`config.mk`:
```
export PLATFORM = ihp-sg13g2
export DESIGN_NAME = rr_arb8_flat
export DESIGN_NICKNAME = d
export VERILOG_FILES = /design/src/rtl/rr_arb8_if.sv /design/src/rtl/rr_arb8.sv /design/src/flat_wrapper.sv
export SDC_FILE = /design/constraint.sdc
export NUM_CORES = 1
export LEC_CHECK = 0
export BUFFER_PORTS_ARGS = -buffer_cell sg13g2_buf_2
export CORE_MARGIN = 30
export CORE_UTILIZATION = 30
export CTS_BUF_LIST = sg13g2_buf_8
export CTS_CLUSTER_DIAMETER = 120
export CTS_CLUSTER_SIZE = 5
export DETAILED_ROUTE_END_ITERATION = 16
export GPL_TIMING_DRIVEN = 0
export SYNTH_ARGS = -nofsm -noshare
export SYNTH_HDL_FRONTEND = slang
export SYNTH_SLANG_ARGS = --single-unit
```
`constraint.sdc`:
```
create_clock -name clk -period 1.8 [get_ports clk]
set_input_delay 0.18 -clock clk [delete_from_list [all_inputs] [get_ports clk]]
set_output_delay 0.18 -clock clk [all_outputs]
set_load 0.05 [all_outputs]
```
`src/rtl/rr_arb8_if.sv`:
```
// rr_arb8_if: request/grant bundle between eight requesters and the rr_arb8
// round-robin arbiter.
//   master : requester side, drives req and observes the grant
//   slave  : arbiter side, samples req and drives the grant
interface rr_arb8_if;
    logic [7:0] req;
    logic [7:0] gnt;
    logic [2:0] gnt_idx;
    logic       gnt_vld;

    modport master (
        output req,
        input  gnt,
        input  gnt_idx,
        input  gnt_vld
    );

    modport slave (
        input  req,
        output gnt,
        output gnt_idx,
        output gnt_vld
    );
endinterface

```
`src/rtl/rr_arb8.sv`:
```
// rr_arb8: 8-way round-robin arbiter with a registered one-hot grant.
// A grant is held while the holder keeps its request up. When the holder
// drops, the grant moves on the same edge to the next requester in cyclic
// order after the old holder.
//
// Optional build macro RR_ARB8_TIMEOUT_EN adds a hold-limit counter. With it,
// a holder is pre-empted after HOLD_MAX grant cycles, but only when another
// requester is waiting. Without the macro there is no counter, and grants
// last until they are released.
//
// state | meaning
// IDLE  | no grant outstanding; gnt, gnt_idx and gnt_vld are all zero
// GRANT | one requester owns the grant, whose index is held in gnt_idx
module rr_arb8 #(
    parameter int unsigned HOLD_MAX = 16
) (
    input  logic     clk,
    input  logic     rst_n,
    rr_arb8_if.slave arb
);

    typedef enum logic {
        IDLE  = 1'b0,
        GRANT = 1'b1
    } state_t;

    state_t     state;
    state_t     state_nxt;
    logic [2:0] ptr;
    logic [2:0] ptr_nxt;
    logic [2:0] idx_nxt;

    logic [7:0] gnt_nxt;
    logic [2:0] gnt_idx_nxt;
    logic       gnt_vld_nxt;

    logic [2:0] holder_p1;
    logic       holder_req;
    logic [7:0] others;
    logic [3:0] idle_pick;
    logic [3:0] rel_pick;
    logic [3:0] tmo_pick;
    logic       tmo_move;

    if (HOLD_MAX < 2 || HOLD_MAX > 256) begin : g_bad_hold_max
        $error("rr_arb8: HOLD_MAX must lie in 2..256");
    end

    // Cyclic priority pick: the first set bit of r at or after start, wrapping
    // from 7 to 0. The result is {found, index}. The loop runs from the
    // furthest offset down, so the closest hit is the last one written.
    function automatic logic [3:0] rr_pick(input logic [7:0] r, input logic [2:0] start);
        logic [3:0] res;
        logic [2:0] pos;
        res = 4'd0;
        for (int k = 7; k >= 0; k--) begin
            pos = start + 3'(k);
            if (r[pos]) begin
                res = {1'b1, pos};
            end
        end
        return res;
    endfunction

    assign holder_p1  = arb.gnt_idx + 3'd1;
    assign holder_req = arb.req[arb.gnt_idx];
    assign others     = arb.req & ~arb.gnt;
    assign idle_pick  = rr_pick(arb.req, ptr);
    // On release the holder's own bit is already clear, so the full request
    // vector can be scanned. It is scanned from just past the old holder.
    assign rel_pick   = rr_pick(arb.req, holder_p1);
    assign tmo_pick   = rr_pick(others, holder_p1);

`ifdef RR_ARB8_TIMEOUT_EN
    localparam int unsigned CNT_W = (HOLD_MAX > 2) ? $clog2(HOLD_MAX) : 1;
    localparam logic [CNT_W-1:0] CNT_LIM = CNT_W'(HOLD_MAX - 1);

    logic [CNT_W-1:0] hold_cnt;
    logic [CNT_W-1:0] hold_cnt_nxt;

    assign tmo_move = (state == GRANT) && (hold_cnt == CNT_LIM) && (|others);

    // Hold counter: cleared on every new grant, incremented each grant cycle,
    // and saturated at the limit while nobody else is waiting.
    always_comb begin
        hold_cnt_nxt = hold_cnt;
        if (state_nxt != GRANT || state == IDLE || idx_nxt != arb.gnt_idx) begin
            hold_cnt_nxt = '0;
        end else if (hold_cnt != CNT_LIM) begin
            hold_cnt_nxt = hold_cnt + CNT_W'(1);
        end
    end

    // Hold counter register.
    always_ff @(posedge clk or negedge rst_n) begin
        if (!rst_n) begin
            hold_cnt <= '0;
        end else begin
            hold_cnt <= hold_cnt_nxt;
        end
    end
`else
    assign tmo_move = 1'b0;
`endif

    // State, pointer and registered grant outputs.
    always_ff @(posedge clk or negedge rst_n) begin
        if (!rst_n) begin
            state       <= IDLE;
            ptr         <= 3'd0;
            arb.gnt     <= 8'h00;
            arb.gnt_idx <= 3'd0;
            arb.gnt_vld <= 1'b0;
        end else begin
            state       <= state_nxt;
            ptr         <= ptr_nxt;
            arb.gnt     <= gnt_nxt;
            arb.gnt_idx <= gnt_idx_nxt;
            arb.gnt_vld <= gnt_vld_nxt;
        end
    end

    // Next state, next pointer and next holder index.
    always_comb begin
        state_nxt = state;
        ptr_nxt   = ptr;
        idx_nxt   = arb.gnt_idx;
        case (state)
            IDLE: begin
                if (idle_pick[3]) begin
                    state_nxt = GRANT;
                    idx_nxt   = idle_pick[2:0];
                end else begin
                    idx_nxt   = 3'd0;
                end
            end
            GRANT: begin
                if (!holder_req) begin
                    ptr_nxt = holder_p1;
                    if (rel_pick[3]) begin
                        idx_nxt   = rel_pick[2:0];
                    end else begin
                        state_nxt = IDLE;
                        idx_nxt   = 3'd0;
                    end
                end else if (tmo_move) begin
                    ptr_nxt = holder_p1;
                    idx_nxt = tmo_pick[2:0];
                end
            end
            default: begin
                state_nxt = IDLE;
                idx_nxt   = 3'd0;
            end
        endcase
    end

    // Grant outputs decoded from the next state, ready to be registered.
    always_comb begin
        gnt_vld_nxt = (state_nxt == GRANT);
        gnt_idx_nxt = gnt_vld_nxt ? idx_nxt : 3'd0;
        gnt_nxt     = gnt_vld_nxt ? (8'h01 << idx_nxt) : 8'h00;
    end

endmodule

```
`src/flat_wrapper.sv`:
```
// flat-port wrapper written by rule: the top's interface ports become plain ports
module rr_arb8_flat 
#(
    parameter int unsigned HOLD_MAX = 16
)
  (clk, rst_n, arb_req, arb_gnt, arb_gnt_idx, arb_gnt_vld);
  rr_arb8_if arb_i ();
  input  logic clk;
  input  logic rst_n;
  input wire logic [$bits(arb_i.req)-1:0] arb_req;
  output wire logic [$bits(arb_i.gnt)-1:0] arb_gnt;
  output wire logic [$bits(arb_i.gnt_idx)-1:0] arb_gnt_idx;
  output wire logic [$bits(arb_i.gnt_vld)-1:0] arb_gnt_vld;
  assign arb_i.req = arb_req;
  assign arb_gnt = arb_i.gnt;
  assign arb_gnt_idx = arb_i.gnt_idx;
  assign arb_gnt_vld = arb_i.gnt_vld;
  rr_arb8 #(.HOLD_MAX(HOLD_MAX)) u_core (.clk(clk), .rst_n(rst_n), .arb(arb_i));
endmodule
```
==> results.toml, run 1 <==
[sta]
setup_ws_ns = -0.0875
drv_fanout = 0
setup_violations = 8
timing.final.crit_share_pct = 105
hold_viol = 0
tightest_slew_ns = 0.294
grt_setup_unrepaired = "yes"
max_freq_mhz = 530
slew_headroom_pct = 88.3
slew_viol_final = 0
tns_ns = -0.460
clock_skew_ns = 0.00201
hold_slack_ns = 0.429
period_minus_slack_ns = 1.89

[yosys]
syn_nets = 336
avgSynthCellArea_um2 = 13.9
yosys_warnings = 1
syn-instance-count = 326
synth_cell_type_count = 34
syn_area_mm2 = 0.00453
seq_area_frac_synth_pct = 16.2
ys_ff_latch = 15

[routing]
drc = 0
viasPerCell = 6.89
vias = 2954
drtIter0Drc = 281
wl_per_cell_um = 28.7
ant_nets = 0
wirelength_mm = 12.3
first_pass_iters = 5

[clock_tree]
cts.sinks = 15
cts_tree = "built"
clock_path_buffers = 2
clockRootBuffer = "buf_8"
cts_hold_buffers = 0
clk_latency_ns = 0.14
htreeDepth = 2
clk_pin_slew_ns = 0.02
cts_buffers = 5

[layout]
final_cell_mix = "57 x buf_1, 52 x buf_2, 32 x mux2_1, 26 x o21ai_1, 23 x a21oi_1"
syn_to_final_growth_pct = 25.6
final_area_mm2 = 0.00569
multiInputGateArea_mm2 = 0.00324
nets = 438
drive_above_1_share_pct = 23.1
final_common_cell = "buf_1"
nFillCells = 971
regArea_um2 = 740
n_antenna_cell = 0
final_cells = 429

[global_route]
overflow = 0
track_usage_pct = 4.70
grt_max_degree = 9
antenna_found_initial = 0
grt_pass1_wl_mm = 18.9
grt_pass1_vias = 2833

[status]
outcome = "finished with violations"
violations = "negative setup slack"

[worst_setup_path]
path_common_cell = "buf_2"
cp_cell_sequence = "buf_8 -> buf_16 -> buf_16 -> mux2_1 -> buf_2 -> nand3_1 -> and4_1 -> buf_2 -> nor4_2 -> o21ai_1 -> a21oi_2 -> o21ai_1 -> buf_2 -> nor2b_1 -> and2_1"
critPathSlowestCell = "dfrbpq_2"
worstPathArrival_ns = 1.91
startpoint_type = "flop"
cpPeakStageDelay_ns = 0.19
crit_type = "reg2reg"
reg2regPathDepth = 15
crit_path_end_kind = "flop"
cp_max_fo = 8
worstPathRequired_ns = 1.82

[placed_design]
io_buffers = 17
dp_hpwl_mm = 8.98
place_ws_ns = -0.458
post-place-cells = 377
place_congestion = 0.511
placed_cell_area_mm2 = 0.00493

[power]
p_leak_nw = 602
power_density_mw_per_mm2 = 911
ir_drop_uv = 14100

[floorplanning]
fp.dieH_um = 183
chipWidth_um = 183
core_mm2 = 0.0148
initial_utilization_pct = 30.6
rows = 32
tap_cells = 0
pin_count = 22
dieArea_mm2 = 0.0334

[worst_hold_path]
worst_hold_path_type = "in2async"

[flow_run]
drv_cap = 0
==> registers in the layout (all words and copies together), names as in the netlist <==
| register | count |
|---|---|
| u_core.arb.gnt_vld | 1 |
| u_core.arb.gnt_idx | 3 |
| u_core.ptr | 3 |
| u_core.arb.gnt | 8 |
==> worst paths after layout <==
kind                                          end  slack, ns           from
worst max register to register  u_core.arb.gnt[1]      -0.09  u_core.ptr[1]
max in group asynchronous           u_core.ptr[0]       1.31          rst_n
worst min register to register      u_core.ptr[2]       0.48  u_core.ptr[2]
worst max-delay path            u_core.arb.gnt[1]      -0.09  u_core.ptr[1]
min in group clk                    u_core.ptr[2]       0.48  u_core.ptr[2]
worst min-delay path            u_core.arb.gnt[3]       0.43          rst_n
==> Yosys cell counts <==
| library cell | instances | area (µm²) |
|---|---|---|
| inv_2 | 2 | 14.5 |
| a21o_1 | 10 | 127 |
| nor4_1 | 5 | 54.4 |
| buf_4 | 7 | 102 |
| nor3_1 | 13 | 118 |
| o21ai_1 | 26 | 236 |
| nand2_2 | 1 | 10.9 |
| dfrbpq_1 | 15 | 735 |
| buf_8 | 4 | 94.3 |
| and4_1 | 1 | 14.5 |
| nand3b_1 | 3 | 38.1 |
| nor2b_1 | 13 | 118 |
| xnor2_1 | 4 | 58.1 |
| mux2_1 | 33 | 599 |
| a221oi_1 | 7 | 102 |
| nand2b_1 | 11 | 99.8 |
| or2_1 | 6 | 54.4 |
| nor2_1 | 24 | 174 |
| and3_1 | 2 | 25.4 |
| mux4_1 | 17 | 648 |
| buf_2 | 21 | 191 |
| buf_1 | 7 | 50.8 |
| or3_1 | 2 | 25.4 |
| inv_1 | 17 | 92.5 |
| nor4_2 | 1 | 21.8 |
| nand3_1 | 3 | 27.2 |
| a22oi_1 | 14 | 152 |
| a21oi_1 | 25 | 227 |
| buf_16 | 1 | 45.4 |
| or4_1 | 1 | 14.5 |
| nand4_1 | 2 | 21.8 |
| xor2_1 | 2 | 29.0 |
| nand2_1 | 16 | 116 |
| and2_1 | 10 | 90.7 |
==> layout make-up <==
class	instances	share of cell area, %
multi-input cells	252	57.0
repair buffers	97	17.3
flip-flops and latches	15	13.0
plain buffers	38	8.36
clock buffers	5	2.07
inverters	19	1.98
clock inverters	3	0.287
==> report_power, final <==
group | switching, mW | total (mW) | internal, mW
combinational | 1.98 | 4.18 | 2.20
sequential | 0.0502 | 0.691 | 0.641
clock | 0.0975 | 0.307 | 0.209
total | 2.13 | 5.18 | 3.05
==> kinds of logic after synthesis <==
group | Yosys count | share of synthesized area (%)
xor gates and xnor gates | 6 | 1.92
DFF | 15 | 16.2
buffers and inverters | 59 | 13.0
AOI/OAI and AO/OA | 82 | 18.6
muxes | 50 | 27.5
and+or+nand+nor | 114 | 22.6
==> per-stage QoR <==
step                utilization (%)  power (mW)
finish                         38.4        5.18
global route                   38.4        5.48
global placement               31.6        3.87
detailed placement             33.3        4.04
CTS                            37.6        4.90
floorplan                         -        3.33
==> repair_timing <==
action                                  4_1_cts  5_1_grt
setup buffers                                34       12
gates cloned                                  0        0
endpoints found under the setup margin       12       11
resized for setup                            52       11
pin swaps                                    16       18
==> worst max-delay path: cells and delay by family, from the launching register on <==
kind | cells | cell delay, ns
buf+inv | 6 | 0.58
simple gates | 5 | 0.46
compound gates | 3 | 0.37
flops | 1 | 0.19
mux | 1 | 0.18
==> layer usage <==
layer	vias to the layer above	track usage (%)	wire length, µm
Metal5	-	0	47
Metal2	1383	11.0	5760
Metal3	165	8.07	5740
Metal4	6	0.0662	769
Metal1	1400	-	-
(Power assumes the default switching activity.)
==> run 2, diff against run 1 <==
Clock period 1.8 ns to 1.6 ns, I/O delays scaled along.
==> results.toml, run 2 (synthesized netlist as in run 1, its figures left out) <==
[status]
outcome = "finished with violations"
violations = "negative setup slack"

[power]
pwr-share-seq_pct = 13.4
switching_share_pct = 41.5
p_total_mw = 5.78
pwr-share-comb_pct = 80.7
pwr-share-clk_pct = 5.9
p_leak_nw = 600
ir_drop_uv = 11000
power.switching_mw = 2.40
power_density_mw_per_mm2 = 992
intPower_mw = 3.38

[sta]
setup_violations = 10
max_freq_mhz = 541
tightest_slew_ns = 0.227
clock_skew_ns = 0.00163
slew_headroom_pct = 91.0
slew_viol_final = 0
setup_ws_ns = -0.249
period_minus_slack_ns = 1.85
grt_setup_unrepaired = "yes"
drv_fanout = 0
timing.final.crit_share_pct = 116
hold_viol = 0

[placed_design]
place_congestion = 0.514
dp_hpwl_mm = 8.88
io_buffers = 17
post-place-cells = 377
placed_cell_area_mm2 = 0.00493

[worst_setup_path]
r2r-end = "u_core.arb.gnt[1]"
worstPathArrival_ns = 1.87
worstPathRequired_ns = 1.62
r2r-start = "u_core.ptr[1]"
cp_max_fo = 8
crit_path_end_kind = "flop"
reg2regPathDepth = 15
startpoint_type = "primary input"
crit_type = "in2reg"
reg2reg_slack_ns = -0.24

[layout]
final_area_mm2 = 0.00583
final_cell_mix = "58 x buf_1, 51 x buf_2, 31 x mux2_1, 26 x o21ai_1, 23 x a21oi_1"
multiInputGateArea_mm2 = 0.00328
drive_above_1_share_pct = 26.4
regMostFlops = "u_core.arb.gnt"
n_antenna_cell = 0
biggestRegsByFlops = "u_core.arb.gnt: 8 flops, u_core.arb.gnt_idx: 3 flops, u_core.ptr: 3 flops"
nFillCells = 946
syn_to_final_growth_pct = 28.8
regArea_um2 = 742
nets = 444
largest_reg_flops = 8
final_cells = 435
final_common_cell = "buf_1"

[floorplanning]
initial_utilization_pct = 30.6
fp.dieH_um = 183
pin_count = 22
rows = 32
core_mm2 = 0.0148
tap_cells = 0
chipWidth_um = 183
dieArea_mm2 = 0.0334

[global_route]
overflow = 0
grt_pass1_vias = 2836
antenna_found_initial = 0
grt_max_degree = 9
grt_pass1_wl_mm = 18.7
track_usage_pct = 4.63

[worst_hold_path]
worst_hold_path_type = "in2async"

[clock_tree]
clock_path_buffers = 2
clockRootBuffer = "buf_8"
cts.sinks = 15
clk_pin_slew_ns = 0.02
cts_buffers = 5
clk_latency_ns = 0.14
cts_tree = "built"
htreeDepth = 2

[routing]
vias = 2922
wl_per_cell_um = 28.4
viasPerCell = 6.72
ant_nets = 0
drtIter0Drc = 248
first_pass_iters = 4
drc = 0
wirelength_mm = 12.4

[flow_run]
drv_cap = 0
[run 2: cell count changes in the layout (fill, tap and decap cells not counted), sizes merged]
cell,before,now
buf,140,146
[run 2: final cells by class]
cell class / instances / share of cell area, %
Clock inverter: 3 / 0.280
Buffer: 38 / 8.53
Sequential cell: 15 / 12.7
Inverter: 19 / 2.09
Clock buffer: 5 / 2.02
Timing Repair Buffer: 103 / 18.1
Multi-Input combinational cell: 252 / 56.3
[run 2: worst max path at each step]
stage,start,to
finish,arb_req[1],u_core.arb.gnt[5]
global route,u_core.ptr[2],u_core.arb.gnt[1]
CTS,u_core.ptr[1],u_core.arb.gnt[0]
detailed placement,u_core.ptr[0],u_core.arb.gnt[7]
global placement,u_core.arb.gnt_idx[0],u_core.arb.gnt[5]
floorplan,u_core.arb.gnt_idx[0],u_core.arb.gnt[5]
[run 2: power groups by stage]
stage          Clock [mW]  Combinational [mW]  Sequential, mW
2_1_floorplan           0                2.86           0.888
3_3_place_gp            0                3.60           0.762
3_5_place_dp            0                3.76           0.765
4_1_cts             0.349                4.29           0.773
5_1_grt             0.362                4.94           0.784
6_report            0.343                4.66           0.773
[run 2: metrics by stage]
stage / setup TNS (ns) / utilization, % / setup WS (ns) / hold WS (ns)
floorplan: -0.718 / - / -0.121 / 0.257
global placement: -1.93 / 31.7 / -0.244 / 0.445
detailed placement: -6.45 / 33.3 / -0.663 / 0.444
CTS: -1.38 / 38.0 / -0.191 / 0.418
global route: -2.81 / 39.4 / -0.328 / 0.434
finish: -2.13 / 39.4 / -0.249 / 0.411
[run 2: worst max-delay path, cell delays in order]
cell,delay [ns]
buf_2,0.10
buf_2,0.11
buf_1,0.19
mux2_1,0.18
mux2_1,0.14
mux2_1,0.15
a21o_1,0.15
buf_1,0.08
o21ai_1,0.09
o21ai_1,0.09
a22oi_1,0.15
buf_2,0.15
and3_1,0.12
[run 2: what timing repair did]
item                                    4_1_cts  5_1_grt
gates resized for setup                      66       21
pin swaps                                    31       17
hold buffers                                  0        0
gates cloned                                  0        0
endpoints found under the setup margin       15       12
setup buffers                                42       13
[run 2: routing by layer]
layer	wire, µm	global-route usage [%]	vias to the layer above	share of wire [%]
Metal5	3	0	-	0.024
Metal4	774	0	2	6.3
Metal3	5780	7.85	143	47
Metal2	5800	11.0	1361	47
Metal1	-	-	1416	-
==> run 3, diff against run 2 <==
Settings changed: PLACE_DENSITY set to 0.5.
==> results.toml, run 3 (synthesized netlist as in run 1, its figures left out) <==
[status]
outcome = "finished with violations"
violations = "negative setup slack"

[global_route]
antenna_found_initial = 0
track_usage_pct = 4.85
overflow = 0
grt_max_degree = 9
grt_pass1_wl_mm = 19.1
grt_pass1_vias = 2778

[worst_setup_path]
worstPathArrival_ns = 1.84
cp_max_fo = 8
r2r-end = "u_core.arb.gnt[6]"
startpoint_type = "flop"
critPathSlowestCell = "mux4_1"
cp_num_buf_inv = 6
r2r-start = "u_core.ptr[1]"
cp_cell_sequence = "buf_8 -> buf_16 -> buf_16 -> buf_1 -> mux4_1 -> a21o_1 -> nor4_2 -> o21ai_1 -> a21oi_2 -> o21ai_1 -> buf_2 -> buf_2 -> nand2b_1 -> nor2_1"
crit_type = "reg2reg"
reg2regPathDepth = 14
crit_path_end_kind = "flop"
cpPeakStageDelay_ns = 0.25
worstPathRequired_ns = 1.61
crit_family = "buffers and inverters"
reg2reg_slack_ns = -0.22

[worst_hold_path]
worst_hold_path_type = "in2async"

[layout]
nFillCells = 945
multiInputGateArea_mm2 = 0.00329
final_common_cell = "buf_2"
final_cells = 429
syn_to_final_growth_pct = 28.2
drive_above_1_share_pct = 27.3
regMostFlops = "u_core.arb.gnt"
regArea_um2 = 742
final_cell_mix = "55 x buf_2, 49 x buf_1, 30 x mux2_1, 26 x o21ai_1, 23 x a21oi_1"
nets = 438
n_antenna_cell = 0
biggestRegsByFlops = "u_core.arb.gnt: 8 flops, u_core.arb.gnt_idx: 3 flops, u_core.ptr: 3 flops"
largest_reg_flops = 8

[floorplanning]
tap_cells = 0
core_mm2 = 0.0148
pin_count = 22
fp.dieH_um = 183
initial_utilization_pct = 30.6
rows = 32
dieArea_mm2 = 0.0334
chipWidth_um = 183

[clock_tree]
cts_tree = "built"
clk_latency_ns = 0.14
cts.sinks = 15
clockRootBuffer = "buf_8"
clock_path_buffers = 2
cts_buffers = 5
cts_hold_buffers = 0
htreeDepth = 2
clk_pin_slew_ns = 0.02

[routing]
wl_metal3_mm = 5.69
first_pass_iters = 4
wl_per_cell_um = 29.2
drtIter0Drc = 230
routed-wl-metal4_um = 768
wirelength_mm = 12.5
ant_nets = 0
vias = 2856
drc = 0
viasPerCell = 6.66
wl_metal2_mm = 6.07

[power]
power_density_mw_per_mm2 = 988
switching_share_pct = 41.4
pwr-share-comb_pct = 80.6
p_leak_nw = 602
power.switching_mw = 2.37
intPower_mw = 3.36
pwr-share-clk_pct = 6.0
pwr-share-seq_pct = 13.4
ir_drop_uv = 12100

[sta]
clock_skew_ns = 0.00231
slew_headroom_pct = 91.0
timing.final.crit_share_pct = 114
tns_ns = -1.79
max_freq_mhz = 549
slew_viol_final = 0
hold_viol = 0
setup_ws_ns = -0.221
grt_setup_unrepaired = "yes"
tightest_slew_ns = 0.227
period_minus_slack_ns = 1.82
drv_fanout = 0
setup_violations = 10

[flow_run]
drv_cap = 0

[placed_design]
post-place-cells = 377
dp_hpwl_mm = 9.11
place_congestion = 0.497
io_buffers = 17
-- run 3: worst max-delay path by stage --
stage | cells after the start | from | slack, ns | endpoint
after global placement | 12 | arb_req[7] | -0.30 | u_core.arb.gnt[0]
after detailed placement | 14 | u_core.ptr[0] | -0.68 | u_core.arb.gnt[5]
after floorplan | 11 | u_core.arb.gnt_idx[0] | -0.12 | u_core.arb.gnt[5]
final | 14 | u_core.ptr[1] | -0.22 | u_core.arb.gnt[6]
after CTS | 12 | u_core.ptr[1] | -0.20 | u_core.arb.gnt[0]
after global routing | 12 | u_core.ptr[2] | -0.34 | u_core.arb.gnt[0]
-- run 3: repair_timing --
action / CTS / global route
endpoints found under the setup margin: 15 / 12
resized for setup: 56 / 27
pin swaps: 23 / 30
setup buffers: 38 / 11
-- run 3: final cells by class --
cell class              instances  area share [%]
flip-flops and latches         15            12.8
clock buffers                   5            2.03
plain buffers                  38            8.29
repair buffers                 97            18.0
clock inverters                 3           0.281
inverters                      19            1.91
multi-input cells             252            56.7
-- run 3: metrics by stage --
stage | setup slack (ns) | power, mW | instance area, µm² | hold slack (ns) | utilization [%]
2_1_floorplan | -0.121 | 3.75 | 4530 | 0.257 | -
4_1_cts | -0.197 | 5.39 | 5570 | 0.428 | 37.6
3_5_place_dp | -0.679 | 4.56 | 4930 | 0.445 | 33.3
3_3_place_gp | -0.298 | 4.44 | 4690 | 0.444 | 31.7
6_report | -0.221 | 5.73 | 5800 | 0.417 | 39.2
5_1_grt | -0.335 | 6.09 | 5800 | 0.445 | 39.2
-- run 3: metal layers --
metal / track usage (%) / share of wire, % / vias up
Metal3: 7.84 / 45 / 125
Metal2: 11.9 / 48 / 1330
Metal1: - / - / 1401
Metal4: 0.0927 / 6.1 / 0
Metal5: 0 / 0 / -
-- run 3: power by group through the flow --
stage	sequential, mW	clock [mW]	combinational (mW)
6_report	0.770	0.345	4.62
5_1_grt	0.782	0.368	4.94
4_1_cts	0.774	0.354	4.26
3_5_place_dp	0.762	0	3.79
3_3_place_gp	0.762	0	3.67
2_1_floorplan	0.888	0	2.86
